<file path="config.mk">
export PLATFORM = asap7
export DESIGN_NAME = pattern_merge_pipe
export DESIGN_NICKNAME = d
export VERILOG_FILES = /design/src/rtl/pattern_merge_pkg.sv /design/src/rtl/pattern_merge_pipe_stage.sv /design/src/rtl/pattern_merge_pipe.sv
export SDC_FILE = /design/constraint.sdc
export NUM_CORES = 1
export LEC_CHECK = 0
export BUFFER_PORTS_ARGS = -buffer_cell BUFx2_ASAP7_75t_R
export CAP_MARGIN = 20
export CORE_ASPECT_RATIO = 1.5
export CORE_UTILIZATION = 30
export CORNER = TC
export DETAILED_ROUTE_END_ITERATION = 8
export HOLD_SLACK_MARGIN = 8.0
export PLACE_DENSITY = 0.47
export SETUP_SLACK_MARGIN = 10.0
export SYNTH_ARGS = -nofsm -noshare
export SYNTH_HDL_FRONTEND = slang
export SYNTH_SLANG_ARGS = --single-unit
export TNS_END_PERCENT = 100
</file>
<file path="constraint.sdc">
# times in ps, capacitances in fF
create_clock -name blif_clk_net -period 401 [get_ports blif_clk_net]
set_clock_uncertainty 10 [all_clocks]
set_input_delay 40.1 -clock blif_clk_net [delete_from_list [all_inputs] [get_ports blif_clk_net]]
set_output_delay 40.1 -clock blif_clk_net [all_outputs]
set_load 5 [all_outputs]
</file>
<file path="src/rtl/pattern_merge_pkg.sv">
// Shared types and constants for the pattern-merge pipeline: merge modes, MISR taps and
// signature width.
package pattern_merge_pkg;

    localparam int unsigned SIG_W = 16;

    // Feedback taps at bits 15, 13, 12 and 10 of the signature register.
    localparam logic [SIG_W-1:0] MISR_TAPS = 16'hB400;

    typedef enum logic [1:0] {
        PM_NOR  = 2'd0,
        PM_NAND = 2'd1,
        PM_PASS = 2'd2,
        PM_XMRG = 2'd3
    } pm_mode_e;

endpackage

</file>
<file path="src/rtl/pattern_merge_pipe_stage.sv">
// pm_stage: one elastic register slice holding a valid bit and a data word.
// Loads whenever the slice is allowed to advance.
module pm_stage #(
    parameter int unsigned DW = 8
) (
    input  logic          clk,
    input  logic          rst_n,
    input  logic          adv,
    input  logic          load_valid,
    input  logic [DW-1:0] load_data,
    output logic          valid,
    output logic [DW-1:0] data
);

    logic          valid_q;
    logic [DW-1:0] data_q;

    always_ff @(posedge clk or negedge rst_n) begin
        if (!rst_n) begin
            valid_q <= 1'b0;
            data_q  <= '0;
        end else if (adv) begin
            valid_q <= load_valid;
            // Bubbles leave the data word untouched.
            if (load_valid) begin
                data_q <= load_data;
            end
        end
    end

    assign valid = valid_q;
    assign data  = data_q;

endmodule

</file>
<file path="src/rtl/pattern_merge_pipe.sv">
// Selectable NAND/NOR/XOR merge across lanes, carried through a DEPTH-stage elastic
// valid/ready pipeline, with a MISR signature and saturating beat counter on the output.
module pattern_merge_pipe
    import pattern_merge_pkg::*;
#(
    parameter int unsigned WIDTH    = 4,
    parameter int unsigned CHANNELS = 2,
    parameter int unsigned DEPTH    = 2
) (
    input  logic                         blif_clk_net,
    input  logic                         blif_reset_net,
    input  logic                         in_valid,
    output logic                         in_ready,
    input  logic [CHANNELS*WIDTH-1:0]    in_data,
    input  logic [1:0]                   in_mode,
    output logic                         out_valid,
    input  logic                         out_ready,
    output logic [CHANNELS*WIDTH-1:0]    out_data,
    input  logic                         sig_clear,
    output logic [SIG_W-1:0]             sig,
    output logic [SIG_W-1:0]             beat_cnt
);

    localparam int unsigned DW     = CHANNELS * WIDTH;
    localparam int unsigned NCHUNK = (DW + SIG_W - 1) / SIG_W;

    pm_mode_e      mode;
    logic [DW-1:0] merged;

    assign mode = pm_mode_e'(in_mode);

    for (genvar c = 0; c < CHANNELS; c++) begin : g_lane
        logic [WIDTH-1:0] a;
        logic [WIDTH-1:0] rot;
        logic [WIDTH-1:0] nbr;
        logic [WIDTH-1:0] y;

        assign a   = in_data[c*WIDTH +: WIDTH];
        assign rot = {a[WIDTH-2:0], a[WIDTH-1]};
        assign nbr = in_data[((c + 1) % CHANNELS)*WIDTH +: WIDTH];

        always_comb begin
            y = a;
            case (mode)
                PM_NOR:  y = ~(a | rot);
                PM_NAND: y = ~(a & rot);
                PM_PASS: y = a;
                PM_XMRG: y = a ^ nbr;
                default: y = a;
            endcase
        end

        assign merged[c*WIDTH +: WIDTH] = y;
    end

    logic [DEPTH-1:0] v;
    logic [DEPTH-1:0] adv;
    logic [DW-1:0]    d [DEPTH];

    for (genvar k = 0; k < DEPTH; k++) begin : g_stage
        logic          ld_valid;
        logic [DW-1:0] ld_data;

        // A stage advances when empty or when its successor advances.
        if (k == DEPTH - 1) begin : g_last
            assign adv[k] = ~v[k] | out_ready;
        end else begin : g_mid
            assign adv[k] = ~v[k] | adv[k+1];
        end

        if (k == 0) begin : g_first
            assign ld_valid = in_valid;
            assign ld_data  = merged;
        end else begin : g_rest
            assign ld_valid = v[k-1];
            assign ld_data  = d[k-1];
        end

        pm_stage #(
            .DW(DW)
        ) u_stage (
            .clk        (blif_clk_net),
            .rst_n      (blif_reset_net),
            .adv        (adv[k]),
            .load_valid (ld_valid),
            .load_data  (ld_data),
            .valid      (v[k]),
            .data       (d[k])
        );
    end

    assign in_ready  = adv[0] & blif_reset_net;
    assign out_valid = v[DEPTH-1];
    assign out_data  = d[DEPTH-1];

    logic                    out_hs;
    logic [NCHUNK*SIG_W-1:0] padded;
    logic [SIG_W-1:0]        fold;
    logic                    feedback;
    logic [SIG_W-1:0]        sig_d, sig_q;
    logic [SIG_W-1:0]        cnt_d, cnt_q;

    assign out_hs   = out_valid & out_ready;
    assign feedback = ^(sig_q & MISR_TAPS);

    always_comb begin
        padded         = '0;
        padded[DW-1:0] = out_data;
        fold           = '0;
        for (int i = 0; i < int'(NCHUNK); i++) begin
            fold = fold ^ padded[i*SIG_W +: SIG_W];
        end
    end

    // Clear takes priority over a coincident output handshake.
    always_comb begin
        sig_d = sig_q;
        cnt_d = cnt_q;
        if (sig_clear) begin
            sig_d = '0;
            cnt_d = '0;
        end else if (out_hs) begin
            sig_d = {sig_q[SIG_W-2:0], feedback} ^ fold;
            cnt_d = (cnt_q == {SIG_W{1'b1}}) ? cnt_q : cnt_q + 1'b1;
        end
    end

    always_ff @(posedge blif_clk_net or negedge blif_reset_net) begin
        if (!blif_reset_net) begin
            sig_q <= '0;
            cnt_q <= '0;
        end else begin
            sig_q <= sig_d;
            cnt_q <= cnt_d;
        end
    end

    assign sig      = sig_q;
    assign beat_cnt = cnt_q;

endmodule

</file>
==> results of run 1 <==
layout make-up:
class	count	area, µm²	area share [%]
sequential	50	19.0	37.6
multi-input combinational	168	18.7	37.0
timing repair buffer	65	4.78	9.49
tap	104	3.03	6.02
tie	50	2.19	4.34
inverter	47	2.06	4.08
clock buffer	6	0.583	1.16
clock inverter	2	0.160	0.318
per-stage QoR:
| step | std cells | hold slack (ps) | worst slack [ps] |
|---|---|---|---|
| after detailed placement | 478 | 50.5 | 94.9 |
| after global placement | 478 | 50.2 | 96.3 |
| after floorplan | 322 | 8.94 | 109 |
| final | 492 | 8.18 | 90.4 |
| after global routing | 492 | 13.6 | 84.2 |
| after CTS | 492 | 13.1 | 91.5 |
state kept, by name, summed over array words and instances (netlist names):
name / flops
g_stage.u_stage.data: 16
beat_cnt: 16
sig: 16
g_stage.u_stage.valid: 2
cell families after synthesis:
| family | synth area share [%] |
|---|---|
| xor gates and xnor gates | 5.98 |
| adders and majority gates | 2.61 |
| buffers and inverters | 6.45 |
| other | 0.109 |
| DFF | 47.1 |
| and+or+nand+nor | 18.8 |
| AOI/OAI and AO/OA | 19.0 |
per-layer routing:
layer	part of all wire [%]	GRT usage [%]
M4	7.7	1.91
M2	34	10.5
M3	54	12.4
M5	3.9	2.13
M6	0	0
M7	0	0
worst max-delay path, cell delays in order, from the launching register on:
cell,delay [ps]
DFFASRHQNx1,83
OR3x2,57
OR5x1,64
OR4x1,45
OA21x2,29
NOR2x2,9
worst paths after layout:
path | cells past startpoint | endpoint | from
setup / recovery | 5 | beat_cnt[11] | beat_cnt[0]
hold / removal | 2 | beat_cnt[10] | blif_reset_net
setup reg to reg | 5 | beat_cnt[11] | beat_cnt[0]
hold reg to reg | 1 | g_stage[0].u_stage.data[1] | g_stage[0].u_stage.data[1]
max in group asynchronous | 2 | g_stage[0].u_stage.data[7] | blif_reset_net
min in group blif_clk_net | 4 | g_stage[1].u_stage.valid | out_ready
cells in the final DEF (no fill, tap or decap), types with 2 or more instances in the layout:
cell,count
OR4x1,6
AND3x1,2
BUFx2,63
BUFx4,5
TIEHIx1,50
NAND2x1,24
INVx1,47
AND2x2,8
XNOR2x2,11
XOR2x2,4
AO32x1,2
AO21x1,5
DFFASRHQNx1,50
NOR2x1,3
OAI22x1,16
BUFx3,3
AND4x1,8
OR2x2,11
AOI21x1,14
MAJx2,8
OAI21x1,9
OR5x1,3
OA21x2,16
OR3x1,9
OA211x2,2
power by group through the flow:
stage | Clock, mW | Combinational, mW | Sequential (mW)
2_1_floorplan | 0 | 0.0867 | 0.143
3_3_place_gp | 0 | 0.112 | 0.146
3_5_place_dp | 0 | 0.112 | 0.146
4_1_cts | 0.0786 | 0.114 | 0.142
5_1_grt | 0.0818 | 0.118 | 0.144
6_report | 0.0757 | 0.112 | 0.142
==> results.yml, run 1 <==
die:
  num_rows: 52
  dieArea_um2: 185
  dieHeight_um: 16.2
  boundaryPins: 57
  die_w_um: 11.5
  start_util_pct: 30.5
  core-area_um2: 132
placement:
  place_congestion: 0.526
  dp_hpwl_um: 650
  portBuffers: 56
  placed_area_um2: 49.2
finish:
  antenna_cells: 0
  nNetsFinal: 402
  layout-drive-gt1-share_pct: 35.6
  final_util_pct: 38.2
  synthToLayoutAreaGrowth_pct: 25.2
  final_area_um2: 50.4
  final.fill_count: 708
timing:
  max_freq_ghz: 3.22
  finalSetupViolations: 0
  layout_min_cycle_time_ps: 311
  final.setup.tns_ps: 0
  final_max_slew_viol_count: 0
  tightest_slew_ps: 156
  max_slew_margin_pct: 51.2
  period_share_pct: 77.5
  hold_violations: 0
  rsz0062_at_grt: "false"
clock_tree:
  cts_made_buffers: 5
  cts_tree: "built"
  clk_latency_ps: 59
  cts_resized: 0
  cts_htree_levels: 2
  clk_pin_slew_ps: 28
  clockRootBuffer: "BUFx4"
  hold_buffers: 6
  clock_path_buffers: 2
  cts_sinks: 50
  post_cts.repair.setup_buffers: 0
power:
  clkPwrFrac_pct: 22.9
  comb_power_share_pct: 34.0
  p_switching_mw: 0.129
  peakVddDrop_mv: 1.88
  p_int_mw: 0.201
  p_seq_share_pct: 43.0
  swShare_pct: 39.1
  p_leak_nw: 33.1
  power_density_nw_per_um2: 6550
  power_mw: 0.330
critical_path:
  worst_setup_path_start_kind: "register"
  cp-end-kind: "register"
  worst-path-max-fanout: 8
  worstPathRequired_ps: 437
  path_class: "reg2reg"
  arrival_ps: 347
  r2r_slack_ps: 90
routing:
  wl_um: 827
  wire_per_inst_um: 1.68
  vias_per_cell: 5.71
  wl_m4_um: 64
  drtIter0Drc: 70
  first_pass_iters: 2
  route.detailed.drc: 0
  wl_m3_um: 445
  antenna_left: 0
  num_vias: 2811
  drt-m2-wl_um: 285
synth:
  synth-seq-cells: 50
  synth_commonest_cells: "DFFASRHQNx1, INVx1, NAND2x1"
  netlist.area_leader.share_pct: 47.1
  synth_area_um2: 40.3
  synth_top_cell_by_area: "DFFASRHQNx1"
  synth_cells: 273
  ys_warn_count: 1
  yosysMostFrequentCell: "DFFASRHQNx1"
  syn_avg_cell_area_um2: 0.147
  async_flop_share_pct: 100
  synthTopCellsByArea: "DFFASRHQNx1, OAI22x1, NAND2x1"
  ys_types: 31
  synth_ff_type: "DFFASRHQNx1"
  ys_seq_area_share_pct: 47.1
run:
  max_cap_viol_count: 0
worst_hold_path:
  hold_class: "in2async"
grt:
  grt_max_degree: 51
  grt.overflow.total: 0
  grt_usage_pct: 5.55
  grt_pass1_vias: 2771
  grt_first_pass_wirelength_mm: 1.34
run_status:
  status: "completed"
(Power assumes the default switching activity.)
==> run 2, diff against run 1 <==
Settings changed: PLACE_DENSITY 0.47 to 0.49.
Clock period 401 ps to 285 ps, I/O delays scaled along.
==> run 2 against run 1 <==
Effect of this change:
- clock power grew 51%
- clock-buffer cell count shrank 1
- critical path type unchanged
- routed wire length down 0.12%
- largest cell class unchanged
- non-clock buffer count rose by 27
- critical path depth unchanged
==> results.yml, run 2 (synthesized netlist as in run 1, its figures left out) <==
timing:
  period_share_pct: 97.6
  rsz0062_at_grt: "true"
  max_slew_margin_pct: 49.1
  hold_violations: 0
  finalWorstSetupSlack_ps: 6.71
  tightest_slew_ps: 163
  layout_min_cycle_time_ps: 278
  max_freq_ghz: 3.59
  final_max_slew_viol_count: 0
  finalSetupViolations: 0
placement:
  portBuffers: 56
  dp_hpwl_um: 638
  placed_area_um2: 50.6
  dp_slack_ps: 1.81
  place_congestion: 0.536
critical_path:
  reg2reg_to: "beat_cnt[5]"
  reg2reg_depth: 5
  r2r_slack_ps: 7
  reg2reg_from: "beat_cnt[7]"
  worst-path-max-fanout: 5
  crit_start: "beat_cnt[7]"
  arrival_ps: 314
  worst_setup_path_start_kind: "register"
  worstPathRequired_ps: 321
  path_class: "reg2reg"
  cp-end-kind: "register"
clock_tree:
  clk_latency_ps: 60
  cts_made_buffers: 5
  clock_path_buffers: 2
  cts_tree: "built"
  clockRootBuffer: "BUFx4"
  clk_pin_slew_ps: 31
  cts_sinks: 50
  cts_htree_levels: 2
  cts_resized: 0
die:
  start_util_pct: 30.5
  dieArea_um2: 185
  core-area_um2: 132
  dieHeight_um: 16.2
  boundaryPins: 57
  die_w_um: 11.5
  num_rows: 52
run:
  max_cap_viol_count: 0
routing:
  num_vias: 2885
  first_pass_iters: 3
  drtIter0Drc: 48
  wl_m3_um: 440
  wire_per_inst_um: 1.59
  wl_m4_um: 49
  wl_um: 826
  route.detailed.drc: 0
  drt-m2-wl_um: 306
  antenna_left: 0
  vias_per_cell: 5.56
grt:
  grt_max_degree: 51
  grt_usage_pct: 5.54
  grt.overflow.total: 0
  grt_first_pass_wirelength_mm: 1.33
  grt_pass1_vias: 2705
worst_hold_path:
  hold_class: "in2async"
finish:
  final_common_cell: "BUFx2"
  antenna_cells: 0
  most-common-layout-cells: "BUFx2, DFFASRHQNx1, TIEHIx1, INVx1, BUFx3"
  seq_area_um2: 19.0
  multiInputGateArea_um2: 18.7
  final.fill_count: 710
  final_area_um2: 53.0
  layout-drive-gt1-share_pct: 39.8
  synthToLayoutAreaGrowth_pct: 31.7
  nNetsFinal: 429
power:
  power_density_nw_per_um2: 9020
  power_mw: 0.478
  peakVddDrop_mv: 2.69
  p_leak_nw: 37.7
run_status:
  status: "completed"
==> run 2: area by class of cell <==
cell class / count / share of cell area [%]
clock inverter: 3 / 0.935
tie: 50 / 4.13
timing repair buffer: 92 / 13.4
multi-input combinational: 168 / 35.2
tap: 104 / 5.72
inverter: 47 / 3.88
sequential: 50 / 35.8
clock buffer: 5 / 0.963
==> run 2: report_power, final <==
part | switching (mW) | internal (mW) | leakage (nW) | total, mW
combinational | 0.0943 | 0.0738 | 28.7 | 0.168
sequential | 0.0200 | 0.176 | 8.06 | 0.196
clock | 0.0755 | 0.0385 | 0.944 | 0.114
total | 0.190 | 0.288 | 37.7 | 0.478
==> run 2: how the worst max path moves through the flow <==
| stage | end | slack [ps] | depth (start not counted) |
|---|---|---|---|
| finish | beat_cnt[5] | 7 | 5 |
| global route | beat_cnt[5] | 0.03 | 5 |
| CTS | beat_cnt[5] | 5 | 5 |
| detailed placement | beat_cnt[5] | 2 | 5 |
| global placement | beat_cnt[5] | 6 | 5 |
| floorplan | beat_cnt[14] | -3 | 5 |
==> run 2: per-stage QoR <==
| step | TNS, ps | hold slack (ps) | std cells | utilization (%) |
|---|---|---|---|---|
| after CTS | 0 | 11.6 | 514 | 39.8 |
| after floorplan | -8.71 | -2.66 | 322 | - |
| after global placement | 0 | 39.3 | 494 | 38.4 |
| after detailed placement | 0 | 39.0 | 494 | 38.4 |
| final | 0 | 8.29 | 519 | 40.2 |
| after global routing | 0 | 11.6 | 519 | 40.2 |
==> run 2: repair_timing <==
item | in CTS | in global routing
pin swaps | 4 | 9
hold endpoints to repair | 57 | 0
gates cloned | 0 | 0
setup buffers | 3 | 5
endpoints found under the setup margin | 5 | 11
hold buffers | 9 | 0
==> run 2: per-layer routing <==
layer | global-route usage [%] | vias to the layer above | share of wire [%]
M4 | 1.66 | 30 | 5.9
M5 | 2.09 | 0 | 3.8
M6 | 0 | 0 | 0
M2 | 11.1 | 1601 | 37
M1 | - | 1145 | -
M7 | 0 | - | 0
M3 | 12.0 | 109 | 53
==> run 2: critical path, stage by stage (launching register included) <==
cell and delay [ps]:
DFFASRHQNx1 65, OR5x1 58, OR3x1 41, OA21x2 35
OA211x2 40, AOI21x1 13
==> run 3, diff against run 2 <==
--- a/config.mk
+++ b/config.mk
@@ -10,2 +10,3 @@
 export CORE_ASPECT_RATIO = 1.5
+export CORE_MARGIN = 1.2
 export CORE_UTILIZATION = 30
==> constraint.sdc (replaced) <==
# times in ps, capacitances in fF
create_clock -name blif_clk_net -period 285 [get_ports blif_clk_net]
set_clock_uncertainty 10 [all_clocks]
set_input_delay 0 -clock blif_clk_net [delete_from_list [all_inputs] [get_ports blif_clk_net]]
set_output_delay 0 -clock blif_clk_net [all_outputs]
set_load 5 [all_outputs]
==> run 3 against run 2 <==
Effect of this change:
- register-to-register slack better by 2 ps
- sequential power barely moved
- hold slack better by 0.47 ps
- worst setup slack gained 2.1 ps
- largest power group unchanged
- non-clock buffer count is 28 higher
- core utilization is 2.1 points higher
- clock-buffer cell count is 1 higher
- sequential cell count unchanged
- routed wire length rose by 4.8%
- global-route usage is 0.11 points higher
==> results.yml, run 3 (synthesized netlist as in run 1, its figures left out) <==
run_status:
  status: "completed"
run:
  max_cap_viol_count: 0
grt:
  grt_pass1_vias: 2989
  grt_max_degree: 34
  grt_first_pass_wirelength_mm: 1.44
  grt.overflow.total: 0
  grt_usage_pct: 5.65
power:
  swShare_pct: 38.6
  p_seq_share_pct: 41.0
  p_int_mw: 0.294
  clkPwrFrac_pct: 22.4
  p_leak_nw: 39.4
  p_switching_mw: 0.184
  peakVddDrop_mv: 2.02
  comb_power_share_pct: 36.5
  power_mw: 0.478
  power_density_nw_per_um2: 8750
finish:
  final_common_cell: "BUFx2"
  synthToLayoutAreaGrowth_pct: 35.8
  antenna_cells: 0
  final_cells: 545
  final_util_pct: 42.2
  nNetsFinal: 457
  layout-drive-gt1-share_pct: 43.6
  final_area_um2: 54.7
  final.fill_count: 738
  most-common-layout-cells: "BUFx2, DFFASRHQNx1, TIEHIx1, INVx1, NAND2x1"
clock_tree:
  clock_path_buffers: 2
  cts_tree: "built"
  clockRootBuffer: "BUFx4"
  cts_made_buffers: 5
  cts_htree_levels: 2
  clk_pin_slew_ps: 28
  clk_latency_ps: 59
  cts_sinks: 50
placement:
  placed_area_um2: 50.6
  dp_slack_ps: -5.64
  dp_hpwl_um: 668
  placedCellCount: 492
  portBuffers: 56
  place_congestion: 0.532
routing:
  wl_um: 866
  wl_m4_um: 47
  drtIter0Drc: 80
  wire_per_inst_um: 1.59
  route.detailed.drc: 0
  wl_m3_um: 482
  num_vias: 3035
  drt-m2-wl_um: 306
  vias_per_cell: 5.57
  first_pass_iters: 2
  antenna_left: 0
die:
  dieArea_um2: 197
  num_rows: 51
  die_w_um: 11.9
  start_util_pct: 31.1
  boundaryPins: 57
  core-area_um2: 129
  dieHeight_um: 16.6
critical_path:
  cp-end-kind: "register"
  worstPathRequired_ps: 319
  path_class: "reg2reg"
  arrival_ps: 310
  worst_setup_path_start_kind: "register"
  worst-path-max-fanout: 5
  reg2reg_depth: 5
timing:
  final.setup.tns_ps: 0
  finalWorstSetupSlack_ps: 8.76
  finalSetupViolations: 0
  rsz0062_at_grt: "true"
  hold_ws_ps: 8.76
  tightest_slew_ps: 134
  max_slew_margin_pct: 58.0
  hold_violations: 0
  layout_min_cycle_time_ps: 276
  final_max_slew_viol_count: 0
  period_share_pct: 96.9
  max_freq_ghz: 3.62
worst_hold_path:
  hold_depth: 6
  hold_class: "in2reg"
-- run 3: changes by cell type in the layout (fill, tap and decap cells not counted) --
cell          delta
BUFx2           +33
BUFx3            -4
CKINVDCx5p33     -1
INVx4            +1
INVx5            -1
-- run 3: worst paths after layout --
| path | startpoint | endpoint | slack [ps] |
|---|---|---|---|
| max in group asynchronous | blif_reset_net | sig[1] | 152 |
| min reg2reg | g_stage[0].u_stage.data[2] | g_stage[0].u_stage.data[2] | 48 |
| min | out_ready | g_stage[1].u_stage.valid | 9 |
| min in group asynchronous | blif_reset_net | g_stage[1].u_stage.data[2] | 19 |
| max | beat_cnt[3] | beat_cnt[5] | 9 |
| max reg2reg | beat_cnt[3] | beat_cnt[5] | 9 |
-- run 3: per-layer routing --
| layer | up-vias | share of wire [%] | GRT usage [%] |
|---|---|---|---|
| M7 | - | 0 | 0 |
| M6 | 0 | 0 | 0 |
| M5 | 0 | 3.3 | 1.93 |
| M4 | 33 | 5.4 | 1.36 |
| M3 | 121 | 56 | 13.0 |
| M2 | 1680 | 35 | 10.8 |
| M1 | 1201 | - | - |
-- run 3: final cells by class --
type / instances / area [µm²] / share of cell area (%)
clock inverters: 2 / 0.160 / 0.293
well taps: 102 / 2.97 / 5.44
tie cells: 50 / 2.19 / 4.00
multi-input cells: 168 / 18.7 / 34.1
clock buffers: 6 / 0.583 / 1.07
repair buffers: 120 / 9.08 / 16.6
inverters: 47 / 2.06 / 3.76
flip-flops and latches: 50 / 19.0 / 34.7
-- run 3: power by group through the flow --
| stage | Sequential (mW) | Combinational, mW | Clock, mW |
|---|---|---|---|
| global route | 0.198 | 0.184 | 0.116 |
| floorplan | 0.201 | 0.122 | 0 |
| detailed placement | 0.202 | 0.166 | 0 |
| finish | 0.196 | 0.175 | 0.107 |
| global placement | 0.202 | 0.165 | 0 |
| CTS | 0.197 | 0.177 | 0.110 |
-- run 3: repair_timing --
action	CTS	global route
hold buffers	41	0
hold endpoints to repair	68	0
gates resized for setup	0	0
pin swaps	5	4
setup buffers	4	0
endpoints found under the setup margin	15	10
-- run 3: worst max-delay path, stage by stage, from the launching register on --
cell	delay, ps
DFFASRHQNx1	65
OR5x1	60
OR3x1	40
OA21x2	34
OA211x2	40
AOI21x1	13
